File: src/rtl/stopwatch_pkg.sv
// Shared types and time arithmetic for the multi-lap stopwatch controller.
package stopwatch_pkg;

    typedef enum logic [1:0] {
        STOP_LIVE   = 2'd0,
        RUN_LIVE    = 2'd1,
        RUN_FROZEN  = 2'd2,
        STOP_FROZEN = 2'd3
    } sw_state_e;

    localparam logic [6:0] MS10_MAX = 7'd99;
    localparam logic [5:0] SEC_MAX  = 6'd59;
    localparam int         TIME_W   = 19;

    typedef struct packed {
        logic [5:0] min;
        logic [5:0] sec;
        logic [6:0] ms_10;
    } sw_time_t;

    function automatic sw_time_t time_inc(input sw_time_t t, input logic [5:0] min_max);
        sw_time_t r;
        r = t;
        if (t.ms_10 < MS10_MAX) begin
            r.ms_10 = t.ms_10 + 7'd1;
        end else begin
            r.ms_10 = '0;
            if (t.sec < SEC_MAX) begin
                r.sec = t.sec + 6'd1;
            end else begin
                r.sec = '0;
                if (t.min < min_max) r.min = t.min + 6'd1;
                else                 r.min = '0;
            end
        end
        return r;
    endfunction

    // a - b with per-digit borrow; a negative minute difference wraps by (min_max+1).
    function automatic sw_time_t time_sub(input sw_time_t a, input sw_time_t b,
                                          input logic [5:0] min_max);
        sw_time_t   r;
        logic       b_ms;
        logic       b_sec;
        logic       b_min;
        logic [7:0] ms;
        logic [6:0] sec;
        logic [6:0] mn;
        b_ms  = (a.ms_10 < b.ms_10);
        ms    = {1'b0, a.ms_10} - {1'b0, b.ms_10} + (b_ms ? 8'd100 : 8'd0);
        b_sec = ({1'b0, a.sec} < ({1'b0, b.sec} + {6'd0, b_ms}));
        sec   = {1'b0, a.sec} - {1'b0, b.sec} - {6'd0, b_ms} + (b_sec ? 7'd60 : 7'd0);
        b_min = ({1'b0, a.min} < ({1'b0, b.min} + {6'd0, b_sec}));
        mn    = {1'b0, a.min} - {1'b0, b.min} - {6'd0, b_sec}
              + (b_min ? ({1'b0, min_max} + 7'd1) : 7'd0);
        r.ms_10 = ms[6:0];
        r.sec   = sec[5:0];
        r.min   = mn[5:0];
        return r;
    endfunction

endpackage

File: src/rtl/stopwatch_lap_ctrl_lap_fifo.sv
// Circular lap-time buffer: overwrite-oldest on full, registered pop port with valid strobe.
module lap_fifo
    import stopwatch_pkg::*;
#(
    parameter int DEPTH = 8
) (
    input  logic                     clk,
    input  logic                     rst_n,
    input  logic                     i_clr,
    input  logic                     i_push,
    input  sw_time_t                 i_data,
    input  logic                     i_pop,
    output sw_time_t                 o_data,
    output logic                     o_vld,
    output logic [$clog2(DEPTH):0]   o_cnt,
    output logic                     o_ovf
);

    localparam int AW = $clog2(DEPTH);
    localparam logic [AW:0] FULL_CNT = (AW + 1)'(DEPTH);

    sw_time_t      r_mem [DEPTH];
    sw_time_t      r_data;
    logic [AW-1:0] r_wr;
    logic [AW-1:0] r_rd;
    logic [AW:0]   r_cnt;
    logic          r_ovf;
    logic          r_vld;

    logic w_full;
    logic w_push;
    logic w_pop;

    assign w_full = (r_cnt == FULL_CNT);
    assign w_push = i_push & ~i_clr;
    assign w_pop  = i_pop & (r_cnt != '0) & ~i_clr;

    always_ff @(posedge clk) begin
        if (w_push) r_mem[r_wr] <= i_data;
    end

    // A simultaneous pop frees the oldest slot, so push+pop never counts as an overwrite.
    always_ff @(posedge clk or negedge rst_n) begin
        if (!rst_n) begin
            r_wr   <= '0;
            r_rd   <= '0;
            r_cnt  <= '0;
            r_ovf  <= 1'b0;
            r_vld  <= 1'b0;
            r_data <= '0;
        end else begin
            r_vld <= w_pop;
            if (i_clr) begin
                r_wr  <= '0;
                r_rd  <= '0;
                r_cnt <= '0;
                r_ovf <= 1'b0;
            end else begin
                if (w_pop) r_data <= r_mem[r_rd];
                if (w_push) r_wr <= r_wr + 1'b1;
                if (w_pop || (w_push && w_full)) r_rd <= r_rd + 1'b1;
                if (w_push && w_full && !w_pop) r_ovf <= 1'b1;
                if (w_push && !w_pop && !w_full)  r_cnt <= r_cnt + 1'b1;
                else if (w_pop && !w_push)        r_cnt <= r_cnt - 1'b1;
            end
        end
    end

    assign o_data = r_data;
    assign o_vld  = r_vld;
    assign o_cnt  = r_cnt;
    assign o_ovf  = r_ovf;

endmodule

File: src/rtl/stopwatch_lap_ctrl.sv
// Stopwatch with prescaler, min:sec.10ms counter, freeze-on-lap display and lap buffer.
// Define STOPWATCH_SPLIT_EN to store split times (since previous lap/clear) instead of absolute.
module stopwatch_lap_ctrl
    import stopwatch_pkg::*;
#(
    parameter int TICK_DIV  = 500000,
    parameter int LAP_DEPTH = 8,
    parameter int MIN_MAX   = 59
) (
    input  logic                         clk_core,
    input  logic                         rst,
    input  logic                         start_stop,
    input  logic                         lap,
    input  logic                         clear,
    input  logic                         lap_rd,
    output logic [5:0]                   min_o,
    output logic [5:0]                   sec_o,
    output logic [6:0]                   ms_10_o,
    output logic                         running,
    output logic                         frozen,
    output logic [5:0]                   lap_min,
    output logic [5:0]                   lap_sec,
    output logic [6:0]                   lap_ms_10,
    output logic                         lap_vld,
    output logic [$clog2(LAP_DEPTH):0]   lap_cnt,
    output logic                         lap_ovf
);

    localparam int          PW         = $clog2(TICK_DIV);
    localparam logic [PW-1:0] PRESC_LAST = PW'(TICK_DIV - 1);
    localparam logic [5:0]  MIN_MAX_L  = 6'(MIN_MAX);

    sw_state_e     r_state;
    sw_state_e     w_next;
    logic [PW-1:0] r_presc;
    sw_time_t      r_time;
    sw_time_t      r_disp;
    sw_time_t      w_push_val;
    sw_time_t      w_lap_data;

    logic w_conflict;
    logic w_ss;
    logic w_lap;
    logic w_clr;
    logic w_push;
    logic w_do_clear;
    logic w_run;
    logic w_live;
    logic w_tick;

    // Two or more commands in one cycle are ambiguous, so the whole command is dropped.
    assign w_conflict = (start_stop & lap) | (start_stop & clear) | (lap & clear);
    assign w_ss       = start_stop & ~w_conflict;
    assign w_lap      = lap & ~w_conflict;
    assign w_clr      = clear & ~w_conflict;

    assign w_run  = (r_state == RUN_LIVE) || (r_state == RUN_FROZEN);
    assign w_live = (r_state == RUN_LIVE) || (r_state == STOP_LIVE);
    assign w_tick = w_run && (r_presc == PRESC_LAST);

    always_comb begin
        w_next     = r_state;
        w_push     = 1'b0;
        w_do_clear = 1'b0;
        case (r_state)
            STOP_LIVE: begin
                if (w_ss)       w_next = RUN_LIVE;
                else if (w_clr) w_do_clear = 1'b1;
            end
            RUN_LIVE: begin
                if (w_ss) begin
                    w_next = STOP_LIVE;
                end else if (w_lap) begin
                    w_next = RUN_FROZEN;
                    w_push = 1'b1;
                end
            end
            RUN_FROZEN: begin
                if (w_ss) begin
                    w_next = STOP_FROZEN;
                end else if (w_lap) begin
                    w_next = RUN_LIVE;
                    w_push = 1'b1;
                end
            end
            STOP_FROZEN: begin
                if (w_ss) begin
                    w_next = RUN_FROZEN;
                end else if (w_lap) begin
                    w_next = STOP_LIVE;
                end else if (w_clr) begin
                    w_next     = STOP_LIVE;
                    w_do_clear = 1'b1;
                end
            end
            default: w_next = STOP_LIVE;
        endcase
    end

    always_ff @(posedge clk_core or negedge rst) begin
        if (!rst) r_state <= STOP_LIVE;
        else      r_state <= w_next;
    end

    always_ff @(posedge clk_core or negedge rst) begin
        if (!rst) begin
            r_presc <= '0;
            r_time  <= '0;
        end else if (w_do_clear) begin
            r_presc <= '0;
            r_time  <= '0;
        end else if (w_run) begin
            if (w_tick) begin
                r_presc <= '0;
                r_time  <= time_inc(r_time, MIN_MAX_L);
            end else begin
                r_presc <= r_presc + 1'b1;
            end
        end
    end

    // The freeze edge is still a LIVE cycle, so the held value equals the pushed time.
    always_ff @(posedge clk_core or negedge rst) begin
        if (!rst)        r_disp <= '0;
        else if (w_live) r_disp <= r_time;
    end

`ifdef STOPWATCH_SPLIT_EN
    sw_time_t r_last;

    always_ff @(posedge clk_core or negedge rst) begin
        if (!rst)            r_last <= '0;
        else if (w_do_clear) r_last <= '0;
        else if (w_push)     r_last <= r_time;
    end

    assign w_push_val = time_sub(r_time, r_last, MIN_MAX_L);
`else
    assign w_push_val = r_time;
`endif

    lap_fifo #(
        .DEPTH (LAP_DEPTH)
    ) u_lap_fifo (
        .clk    (clk_core),
        .rst_n  (rst),
        .i_clr  (w_do_clear),
        .i_push (w_push),
        .i_data (w_push_val),
        .i_pop  (lap_rd),
        .o_data (w_lap_data),
        .o_vld  (lap_vld),
        .o_cnt  (lap_cnt),
        .o_ovf  (lap_ovf)
    );

    assign min_o     = r_disp.min;
    assign sec_o     = r_disp.sec;
    assign ms_10_o   = r_disp.ms_10;
    assign running   = w_run;
    assign frozen    = (r_state == RUN_FROZEN) || (r_state == STOP_FROZEN);
    assign lap_min   = w_lap_data.min;
    assign lap_sec   = w_lap_data.sec;
    assign lap_ms_10 = w_lap_data.ms_10;

endmodule

File: config.mk
export PLATFORM = asap7
export DESIGN_NAME = stopwatch_lap_ctrl
export DESIGN_NICKNAME = d
export VERILOG_FILES = /design/src/rtl/stopwatch_pkg.sv /design/src/rtl/stopwatch_lap_ctrl_lap_fifo.sv /design/src/rtl/stopwatch_lap_ctrl.sv
export SDC_FILE = /design/constraint.sdc
export NUM_CORES = 1
export LEC_CHECK = 0
export BUFFER_PORTS_ARGS = -buffer_cell BUFx2_ASAP7_75t_R
export CORE_MARGIN = 1
export CORE_UTILIZATION = 62
export CORNER = TC
export CTS_CLUSTER_SIZE = 16
export DETAILED_ROUTE_END_ITERATION = 12
export PLACE_DENSITY = 0.83
export SLEW_MARGIN = 0
export SYNTH_ARGS = -nofsm -noshare
export SYNTH_HDL_FRONTEND = slang
export SYNTH_HIERARCHICAL = 1
export SYNTH_MINIMUM_KEEP_SIZE = 0
export SYNTH_SLANG_ARGS = --single-unit
File: constraint.sdc
# times in ps, capacitances in fF
create_clock -name clk_core -period 490 [get_ports clk_core]
set_clock_uncertainty 10 [all_clocks]
set_input_delay 24.5 -clock clk_core [delete_from_list [all_inputs] [get_ports clk_core]]
set_output_delay 24.5 -clock clk_core [all_outputs]
set_load 1 [all_outputs]
==> run_results.csv, run 1 <==
group,metric,value,unit
synthesis,yosysUniqueCellTypes,38,
synthesis,synth_seq_cells,242,
place,pre_cts_ws,33.6,ps
clock_network,ctsResizeCount,0,
timing,hold_slack,8.63,ps
synthesis,async_flop_share,37.2,%
place,placed_area,178,um^2
timing,maxSlewViolCount,0,
finish,nets,1451,
drt,first_iter_violations,326,
worst_setup_path,end_kind,"flip-flop",
drt,firstDrtPassIters,4,
synthesis,ys_warn_count,33,
drt,ant_nets,0,
clock_network,path_clk_slew,15,ps
worst_setup_path,path_class,"flip-flop to flip-flop",
worst_setup_path,cpMaxStageDelayCell,"DFFASRHQNx1",
synthesis,synth_largest_area_cell,"DFFHQNx1",
synthesis,synth_cells,1328,
drt,drc,0,
grt,track_usage,10.6,%
clock_network,postCtsHoldBufs,19,
power,leakagePower,0.146,uW
grt,grt_pass1_vias,10360,
finish,area_growth,8.27,%
place,dp_hpwl,1940,um
clock_network,cts_sinks,242,
finish,final_util,68.1,%
grt,grt_pass1_wl,4980,um
synthesis,synthTopCellsByArea,"DFFHQNx1 (26%), DFFASRHQNx1 (20%), NAND2x1 (8.5%), AO21x1 (7.2%), OA211x2 (5.5%)",
clock_network,clockBufferDepth,3,
synthesis,yosys-top-cells-count,"INVx1 (167), NAND2x1 (167), DFFHQNx1 (152), AO21x1 (141), NOR2x1 (104)",
drt,dr_total_vias,11557,
worst_setup_path,cp_common_cell,"OR4x1",
clock_network,cts_setup_buffers,0,
clock_network,clkLatencyLatePin,101,ps
grt,grt_max_degree,157,
worst_setup_path,critPathMaxStageDelay,76,ps
floorplanning,io_pins,52,
power,p_per_area,13300,mW/mm^2
finish,antenna_cells,0,
floorplanning,start_util,62.9,%
timing,rsz0062_at_grt,"false",
worst_setup_path,crit_required,564,ps
timing,period_needed,464,ps
min_path,min-delay-start,"lap_rd",
timing,tightest_slew,288,ps
drt,viasPerCell,7.27,
timing,slew_headroom,9.91,%
clock_network,cts_buffers,30,
synthesis,yosysTopAreaCellShare,25.7,%
worst_setup_path,start_kind,"flip-flop",
finish,layout-drive-gt1-share,25.2,%
worst_setup_path,cp_top_family,"buffers and inverters",
timing,setup_tns,0,ps
floorplanning,fp.coreArea,274,um^2
floorplanning,die-area,349,um^2
floorplanning,die_h,18.7,um
clock_network,cts_tree,"built",
worst_setup_path,worstPathMaxFanout,38,
outcome,status,"finished clean",
worst_setup_path,crit_chain,"XNOR2x2, INVx2, OR4x1, INVx1, INVx4, NAND2x1, OR4x1, BUFx3, OA21x2",
grt,grt-ovfl-total,0,
synthesis,syn_avg_cell_area,0.130,um^2
floorplanning,die_width,18.7,um
finish,fin_area,187,um^2
drt,drt-total-wl,3080,um
worst_setup_path,rr_startpoint,"r_state[0]",
timing,finalHoldViolCount,0,
timing,worst_slack,25.7,ps
floorplanning,row_count,61,
power,peakVddDrop,8900,uV
worst_setup_path,path_buf_inv,4,
timing,period_share,94.8,%
synthesis,synth_ff_type,"DFFHQNx1",
place,port_buffers,51,
min_path,hold_path_class,"input pin to flip-flop",
drt,wl_per_cell,1.94,um
timing,fmax,2150,MHz
worst_setup_path,setup.worst_path.start,"r_state[0]",
worst_setup_path,arrival,538,ps
clock_network,root_buffer,"BUFx4",
synthesis,netlist_area,172,um^2
synthesis,seq_area_frac_synth,45.5,%
place,gp_congestion,0.540,
finish,fill_cells,1436,
flow_run,maxCapViolations,0,
timing,setup_violations,0,
clock_network,h-tree-depth,1,
## area by class of cell
| type | count | area, um^2 | area share, % |
|---|---|---|---|
| clock buffers | 52 | 7.07 | 3.79 |
| clock inverters | 2 | 0.117 | 0.0625 |
| inverters | 170 | 7.52 | 4.03 |
| multi-input cells | 820 | 78.6 | 42.1 |
| flip-flops and latches | 242 | 78.4 | 42.0 |
| well taps | 122 | 3.56 | 1.91 |
| tie cells | 90 | 3.94 | 2.11 |
| repair buffers | 91 | 7.36 | 3.95 |
## routing by layer
layer / up-vias / global-route usage (%) / routed length, um
M3: 616 / 22.3 / 1530
M5: 0 / 1.40 / 51
M4: 62 / 2.22 / 294
M2: 6340 / 26.1 / 1210
M7: - / 0 / 0
M6: 0 / 0 / 0
M1: 4539 / - / -
## layout by cell type (no fill, tap or decap), types with 2 or more instances in the layout
master	instances
OR3x1	65
INVx3	2
INVx1	168
BUFx3	16
BUFx2	81
AND3x1	47
NOR3x1	2
NAND2x1	167
AO32x1	3
AND4x1	10
OR2x2	14
AOI21x1	7
OR5x1	12
NOR2x1	104
XNOR2x2	5
TIEHIx1	90
AND2x2	20
AOI22x1	2
DFFASRHQNx1	90
AO21x1	141
OA21x2	90
OAI21x1	12
BUFx6f	5
AND5x1	4
BUFx4f	5
DFFHQNx1	152
OAI22x1	2
BUFx4	7
XOR2x2	8
OA211x2	82
OR4x1	17
BUFx8	28
## stage by stage
| stage | power, uW | cells |
|---|---|---|
| after detailed placement | 2030 | 1516 |
| after global routing | 2570 | 1589 |
| final | 2490 | 1589 |
| after global placement | 2020 | 1516 |
| after floorplan | 1920 | 1416 |
| after CTS | 2490 | 1589 |
## sequential cells by signal, summed over array words and instances, names as in the netlist
name / flops
r_time: 19
u_lap_fifo/o_ovf: 1
r_presc: 19
r_state: 2
sec_o: 6
u_lap_fifo/o_data: 19
u_lap_fifo/r_mem: 152
min_o: 6
ms_10_o: 7
u_lap_fifo/r_wr: 3
u_lap_fifo/o_cnt: 4
u_lap_fifo/o_vld: 1
u_lap_fifo/r_rd: 3
## cell families (layout without fill, tap and decap cells)
logic type,after synthesis,after routing,share of synthesized area (%)
xor+xnor,14,14,1.31
buf+inv,264,315,8.83
other cells,2,90,0.0508
flops,242,242,45.5
compound gates,342,342,20.1
simple gates,464,464,24.1
## path summary, 6_finish.rpt
| kind | to | slack (ps) | depth (start not counted) |
|---|---|---|---|
| max in group asynchronous | u_lap_fifo/o_data[16] | 389 | 6 |
| setup / recovery | u_lap_fifo/r_mem[5][15] | 26 | 9 |
| hold / removal | u_lap_fifo/o_cnt[0] | 9 | 6 |
| hold reg to reg | u_lap_fifo/r_mem[7][7] | 56 | 2 |
| min in group asynchronous | r_presc[5] | 12 | 7 |
| setup reg to reg | u_lap_fifo/r_mem[5][15] | 26 | 9 |
## report_power, final
part / switching (uW) / internal [uW]
clock: 202 / 260
combinational: 435 / 529
sequential: 162 / 901
total: 798 / 1690
## worst register-to-register path: stages (launching register included)
cell and delay, ps:
DFFASRHQNx1 76, XNOR2x2 54, INVx2 27, OR4x1 46, INVx1 39, INVx4 24
NAND2x1 34, OR4x1 26, BUFx3 61, OA21x2 50
Note: power is estimated with default switching activity, not from simulation.
==> inputs of run 2 (changes only) <==
--- a/config.mk
+++ b/config.mk
@@ -9,9 +9,10 @@
 export CORE_MARGIN = 1
 export CORE_UTILIZATION = 62
 export CORNER = TC
-export CTS_CLUSTER_SIZE = 16
+export CTS_CLUSTER_SIZE = 30
 export DETAILED_ROUTE_END_ITERATION = 12
 export PLACE_DENSITY = 0.83
+export SETUP_SLACK_MARGIN = 30.0
 export SLEW_MARGIN = 0
 export SYNTH_ARGS = -nofsm -noshare
 export SYNTH_HDL_FRONTEND = slang
==> run 2 against run 1 <==
Compared with the run above: flip-flop and latch count stayed put; sequential power about the same; power grew 0.73%; first-iteration DRC count down 3.7%; count of clock-buffer cells in the layout stayed put; global-route usage up 0.064 points; critical path type unchanged; highest routed layer unchanged.
==> run_results.csv, run 2 (same netlist as run 1, synthesis figures left out) <==
group,metric,value,unit
drt,first_iter_violations,314,
clock_network,cts_buffers,30,
timing,setup_violations,0,
finish,nets,1451,
finish,final_util,68.3,%
place,dp_hpwl,1940,um
timing,finalHoldViolCount,0,
worst_setup_path,start_kind,"flip-flop",
worst_setup_path,critPathMaxStageDelay,76,ps
floorplanning,die_h,18.7,um
worst_setup_path,path_class,"flip-flop to flip-flop",
finish,final_common_cell,"INVx1",
worst_setup_path,cpMaxStageDelayCell,"DFFASRHQNx1",
grt,grt_max_degree,157,
clock_network,cts_sinks,242,
floorplanning,start_util,62.9,%
drt,wl_per_cell,1.96,um
finish,fill_cells,1438,
timing,fmax,2260,MHz
floorplanning,fp.coreArea,274,um^2
clock_network,cts_setup_buffers,0,
power,peakVddDrop,8890,uV
worst_setup_path,crit_chain,"XNOR2x2, INVx2, OR4x1, INVx2, OR3x2, INVx4, NOR2x1, OR3x1, XNOR2x1, AND2x2",
worst_setup_path,cp_common_cell,"INVx2",
finish,top_register,"u_lap_fifo/r_mem",
timing,worst_slack,47.7,ps
clock_network,cts_tree,"built",
drt,dr_total_vias,11630,
worst_setup_path,setup.worst_path.start,"r_state[0]",
clock_network,root_buffer,"BUFx4",
worst_setup_path,worstPathMaxFanout,25,
timing,setup_tns,0,ps
timing,maxSlewViolCount,0,
place,gp_congestion,0.540,
finish,antenna_cells,0,
clock_network,h-tree-depth,1,
drt,routed-wl-m3,1560,um
drt,viasPerCell,7.32,
min_path,hold_path_class,"input pin to async pin",
finish,area_growth,8.48,%
worst_setup_path,crit_required,558,ps
power,p_per_area,13400,mW/mm^2
finish,final_cell_mix,"INVx1 (168), NAND2x1 (167), DFFHQNx1 (152)",
worst_setup_path,end_kind,"flip-flop",
finish,layout-drive-gt1-share,25.2,%
drt,drt-total-wl,3110,um
drt,firstDrtPassIters,4,
drt,wl_m4,296,um
timing,rsz0062_at_grt,"false",
finish,largest_register_ffs,152,
floorplanning,row_count,61,
drt,ant_nets,0,
floorplanning,die_width,18.7,um
worst_setup_path,arrival,510,ps
grt,track_usage,10.7,%
place,port_buffers,51,
outcome,status,"finished clean",
grt,grt-ovfl-total,0,
timing,period_share,90.3,%
clock_network,path_clk_slew,16,ps
timing,period_needed,442,ps
floorplanning,io_pins,52,
worst_setup_path,rr_startpoint,"r_state[0]",
drt,drc,0,
floorplanning,die-area,349,um^2
clock_network,clockBufferDepth,3,
drt,drt-m2-wl,1210,um
grt,grt_pass1_wl,5000,um
power,leakagePower,0.146,uW
place,pre_cts_ws,33.6,ps
timing,tightest_slew,293,ps
grt,grt_pass1_vias,10369,
clock_network,clkLatencyLatePin,104,ps
flow_run,maxCapViolations,0,
timing,slew_headroom,8.37,%
[run 2: worst max-delay path, delay by kind of cell, from the launching register on]
family                 cells  cell delay, ps
AND/OR/NAND/NOR            5             172
XOR/XNOR                   2              74
buffers and inverters      3              78
flip-flops                 1              76
[run 2: path summary, 6_finish.rpt]
| check | endpoint | slack [ps] | depth (start not counted) |
|---|---|---|---|
| max | u_lap_fifo/r_rd[2] | 48 | 10 |
| min | r_presc[6] | 8 | 7 |
| max reg2reg | u_lap_fifo/r_rd[2] | 48 | 10 |
| min reg2reg | u_lap_fifo/r_mem[7][7] | 56 | 2 |
| max in group asynchronous | u_lap_fifo/o_data[16] | 391 | 6 |
| min in group clk_core | u_lap_fifo/o_cnt[0] | 8 | 6 |
[run 2: what timing repair did]
item                       4_1_cts  5_1_grt
hold endpoints to repair        77        0
gates resized for setup          1        3
hold buffers                    19        0
gates cloned                     0        0
setup endpoints to repair        1       40
[run 2: layout make-up]
class / instances / area (um^2) / share of cell area, %
Multi-Input combinational cell: 820 / 78.6 / 42.0
Sequential cell: 242 / 78.4 / 42.0
Inverter: 170 / 7.55 / 4.04
Clock buffer: 52 / 7.39 / 3.95
Timing Repair Buffer: 91 / 7.39 / 3.95
Tie cell: 90 / 3.94 / 2.11
Tap cell: 122 / 3.56 / 1.90
Clock inverter: 2 / 0.0875 / 0.0468
[run 2: power breakdown]
part | leakage (uW) | total, uW | internal, uW | switching, uW
clock network | 0.00965 | 480 | 277 | 203
registers | 0.0482 | 1060 | 901 | 162
logic | 0.0884 | 964 | 529 | 436
[run 2: layer usage]
layer	up-vias	part of all wire [%]	track usage, %
M5	0	1.7	1.45
M4	59	9.5	2.16
M6	0	0	0
M1	4538	-	-
M2	6402	39	26.1
M7	-	0	0
M3	631	50	22.5
[run 2: metrics by stage]
step,power (uW),area (um^2),hold WS [ps],std cells
finish,2510,187,7.68,1589
detailed placement,2030,178,36.7,1516
global route,2590,187,2.58,1589
floorplan,1920,176,-6.66,1416
CTS,2500,187,3.74,1589
global placement,2020,178,36.7,1516
==> inputs of run 3 (changes only) <==
--- a/config.mk
+++ b/config.mk
@@ -12,8 +12,9 @@
 export CTS_CLUSTER_SIZE = 30
 export DETAILED_ROUTE_END_ITERATION = 12
 export PLACE_DENSITY = 0.83
+export RECOVER_POWER = 25
 export SETUP_SLACK_MARGIN = 30.0
-export SLEW_MARGIN = 0
+export SLEW_MARGIN = 20
 export SYNTH_ARGS = -nofsm -noshare
 export SYNTH_HDL_FRONTEND = slang
 export SYNTH_HIERARCHICAL = 1
==> run 3 against run 2 <==
Compared with the run above: power up 0.31%; clock power about the same; non-clock buffer count up 1; largest cell class unchanged; largest power group unchanged; highest routed layer unchanged.
==> run_results.csv, run 3 (same netlist as run 1, synthesis figures left out) <==
group,metric,value,unit
min_path,min-delay-start,"lap_rd",
drt,drt-total-wl,3120,um
worst_setup_path,crit_required,567,ps
floorplanning,start_util,62.9,%
grt,grt_max_degree,157,
drt,viasPerCell,7.36,
floorplanning,die_h,18.7,um
clock_network,h-tree-depth,1,
timing,setup_tns,0,ps
worst_setup_path,rr_startpoint,"r_state[0]",
floorplanning,row_count,61,
finish,fin_area,187,um^2
drt,drc,0,
min_path,hold_path_class,"input pin to flip-flop",
grt,grt-ovfl-total,0,
outcome,status,"finished clean",
floorplanning,io_pins,52,
finish,largest_register_ffs,152,
drt,wl_m4,295,um
drt,firstDrtPassIters,4,
finish,top_register,"u_lap_fifo/r_mem",
drt,first_iter_violations,281,
worst_setup_path,setup.worst_path.start,"r_state[0]",
flow_run,maxCapViolations,0,
grt,track_usage,10.7,%
finish,antenna_cells,0,
worst_setup_path,worstPathMaxFanout,38,
finish,nets,1452,
power,peakVddDrop,7660,uV
grt,grt_pass1_vias,10369,
finish,final_util,68.4,%
clock_network,cts_tree,"built",
timing,maxSlewViolCount,0,
place,pre_cts_ws,33.6,ps
place,dp_hpwl,1940,um
place,gp_congestion,0.540,
drt,wl_per_cell,1.96,um
finish,final_cell_mix,"INVx1 (168), NAND2x1 (167), DFFHQNx1 (152)",
worst_setup_path,end_kind,"flip-flop",
floorplanning,die_width,18.7,um
timing,finalHoldViolCount,0,
floorplanning,fp.coreArea,274,um^2
worst_setup_path,arrival,522,ps
worst_setup_path,path_class,"flip-flop to flip-flop",
finish,final_common_cell,"INVx1",
finish,fill_cells,1437,
timing,fmax,2240,MHz
clock_network,clockBufferDepth,3,
clock_network,cts_sinks,242,
timing,tightest_slew,214,ps
finish,area_growth,8.67,%
place,port_buffers,51,
timing,slew_headroom,33.1,%
timing,period_share,91.0,%
floorplanning,die-area,349,um^2
timing,worst_slack,44.0,ps
worst_setup_path,start_kind,"flip-flop",
drt,dr_total_vias,11695,
timing,period_needed,446,ps
grt,grt_pass1_wl,5000,um
place,placed_area,178,um^2
power,p_total,2510,uW
drt,drt-m2-wl,1210,um
clock_network,path_clk_slew,16,ps
power,p_per_area,13400,mW/mm^2
drt,routed-wl-m3,1560,um
timing,setup_violations,0,
clock_network,cts_buffers,30,
clock_network,root_buffer,"BUFx4",
clock_network,cts_setup_buffers,0,
drt,ant_nets,0,
clock_network,clkLatencyLatePin,104,ps
finish,layout-drive-gt1-share,25.3,%
timing,rsz0062_at_grt,"false",
power,leakagePower,0.147,uW
==> run 3: cell count changes in the layout (fill, tap and decap cells not counted), sizes merged <==
cell,delta
BUF,+1
==> run 3: critical path, stage by stage, from the launching register on <==
cell,delay [ps]
DFFASRHQNx1,76
XNOR2x2,60
INVx2,27
OR4x1,29
INVx2,22
INVx4,19
NAND2x1,23
OR4x1,46
BUFx6f,29
NAND2x1,27
OA21x2,25
==> run 3: final cells by class <==
type | instances | area (um^2) | area share [%]
multi-input combinational | 820 | 78.6 | 42.0
sequential | 242 | 78.4 | 41.9
timing repair buffer | 92 | 7.73 | 4.13
inverter | 170 | 7.55 | 4.03
clock buffer | 52 | 7.39 | 3.95
tie | 90 | 3.94 | 2.10
tap | 122 | 3.56 | 1.90
clock inverter | 2 | 0.0875 | 0.0467
==> run 3: path summary, 6_finish.rpt <==
path | end | slack (ps) | depth (start not counted)
min | u_lap_fifo/o_cnt[0] | 8 | 6
max | u_lap_fifo/r_mem[7][4] | 44 | 10
min in group asynchronous | r_presc[17] | 20 | 6
max reg2reg | u_lap_fifo/r_mem[7][4] | 44 | 10
min reg2reg | u_lap_fifo/r_mem[7][7] | 56 | 2
max in group asynchronous | u_lap_fifo/o_data[7] | 364 | 7
==> run 3: timing repair <==
| item | in CTS | in global routing |
|---|---|---|
| hold buffers | 19 | 0 |
| resized for setup | 1 | 3 |
| endpoints found under the setup margin | 1 | 40 |
| pin swaps | 0 | 0 |
| endpoints found under the hold margin | 77 | 0 |
==> run 3: layer usage <==
metal / share of wire [%] / GRT usage [%] / up-vias
M4: 9.5 / 2.16 / 58
M1: - / - / 4540
M2: 39 / 26.1 / 6463
M3: 50 / 22.5 / 634
M7: 0 / 0 / -
M5: 1.7 / 1.45 / 0
M6: 0 / 0 / 0
==> run 3: where the power goes <==
group          total (uW)  internal [uW]  leakage [uW]  switching, uW
registers            1060            901        0.0482            162
clock network         480            277       0.00965            203
logic                 972            535        0.0889            437
total                2510           1710         0.147            802
==> run 3: stage by stage <==
step / cells / hold slack (ps)
finish: 1590 / 7.87
global route: 1590 / 2.58
CTS: 1589 / 3.74
detailed placement: 1516 / 36.7
global placement: 1516 / 36.7
floorplan: 1416 / -6.66
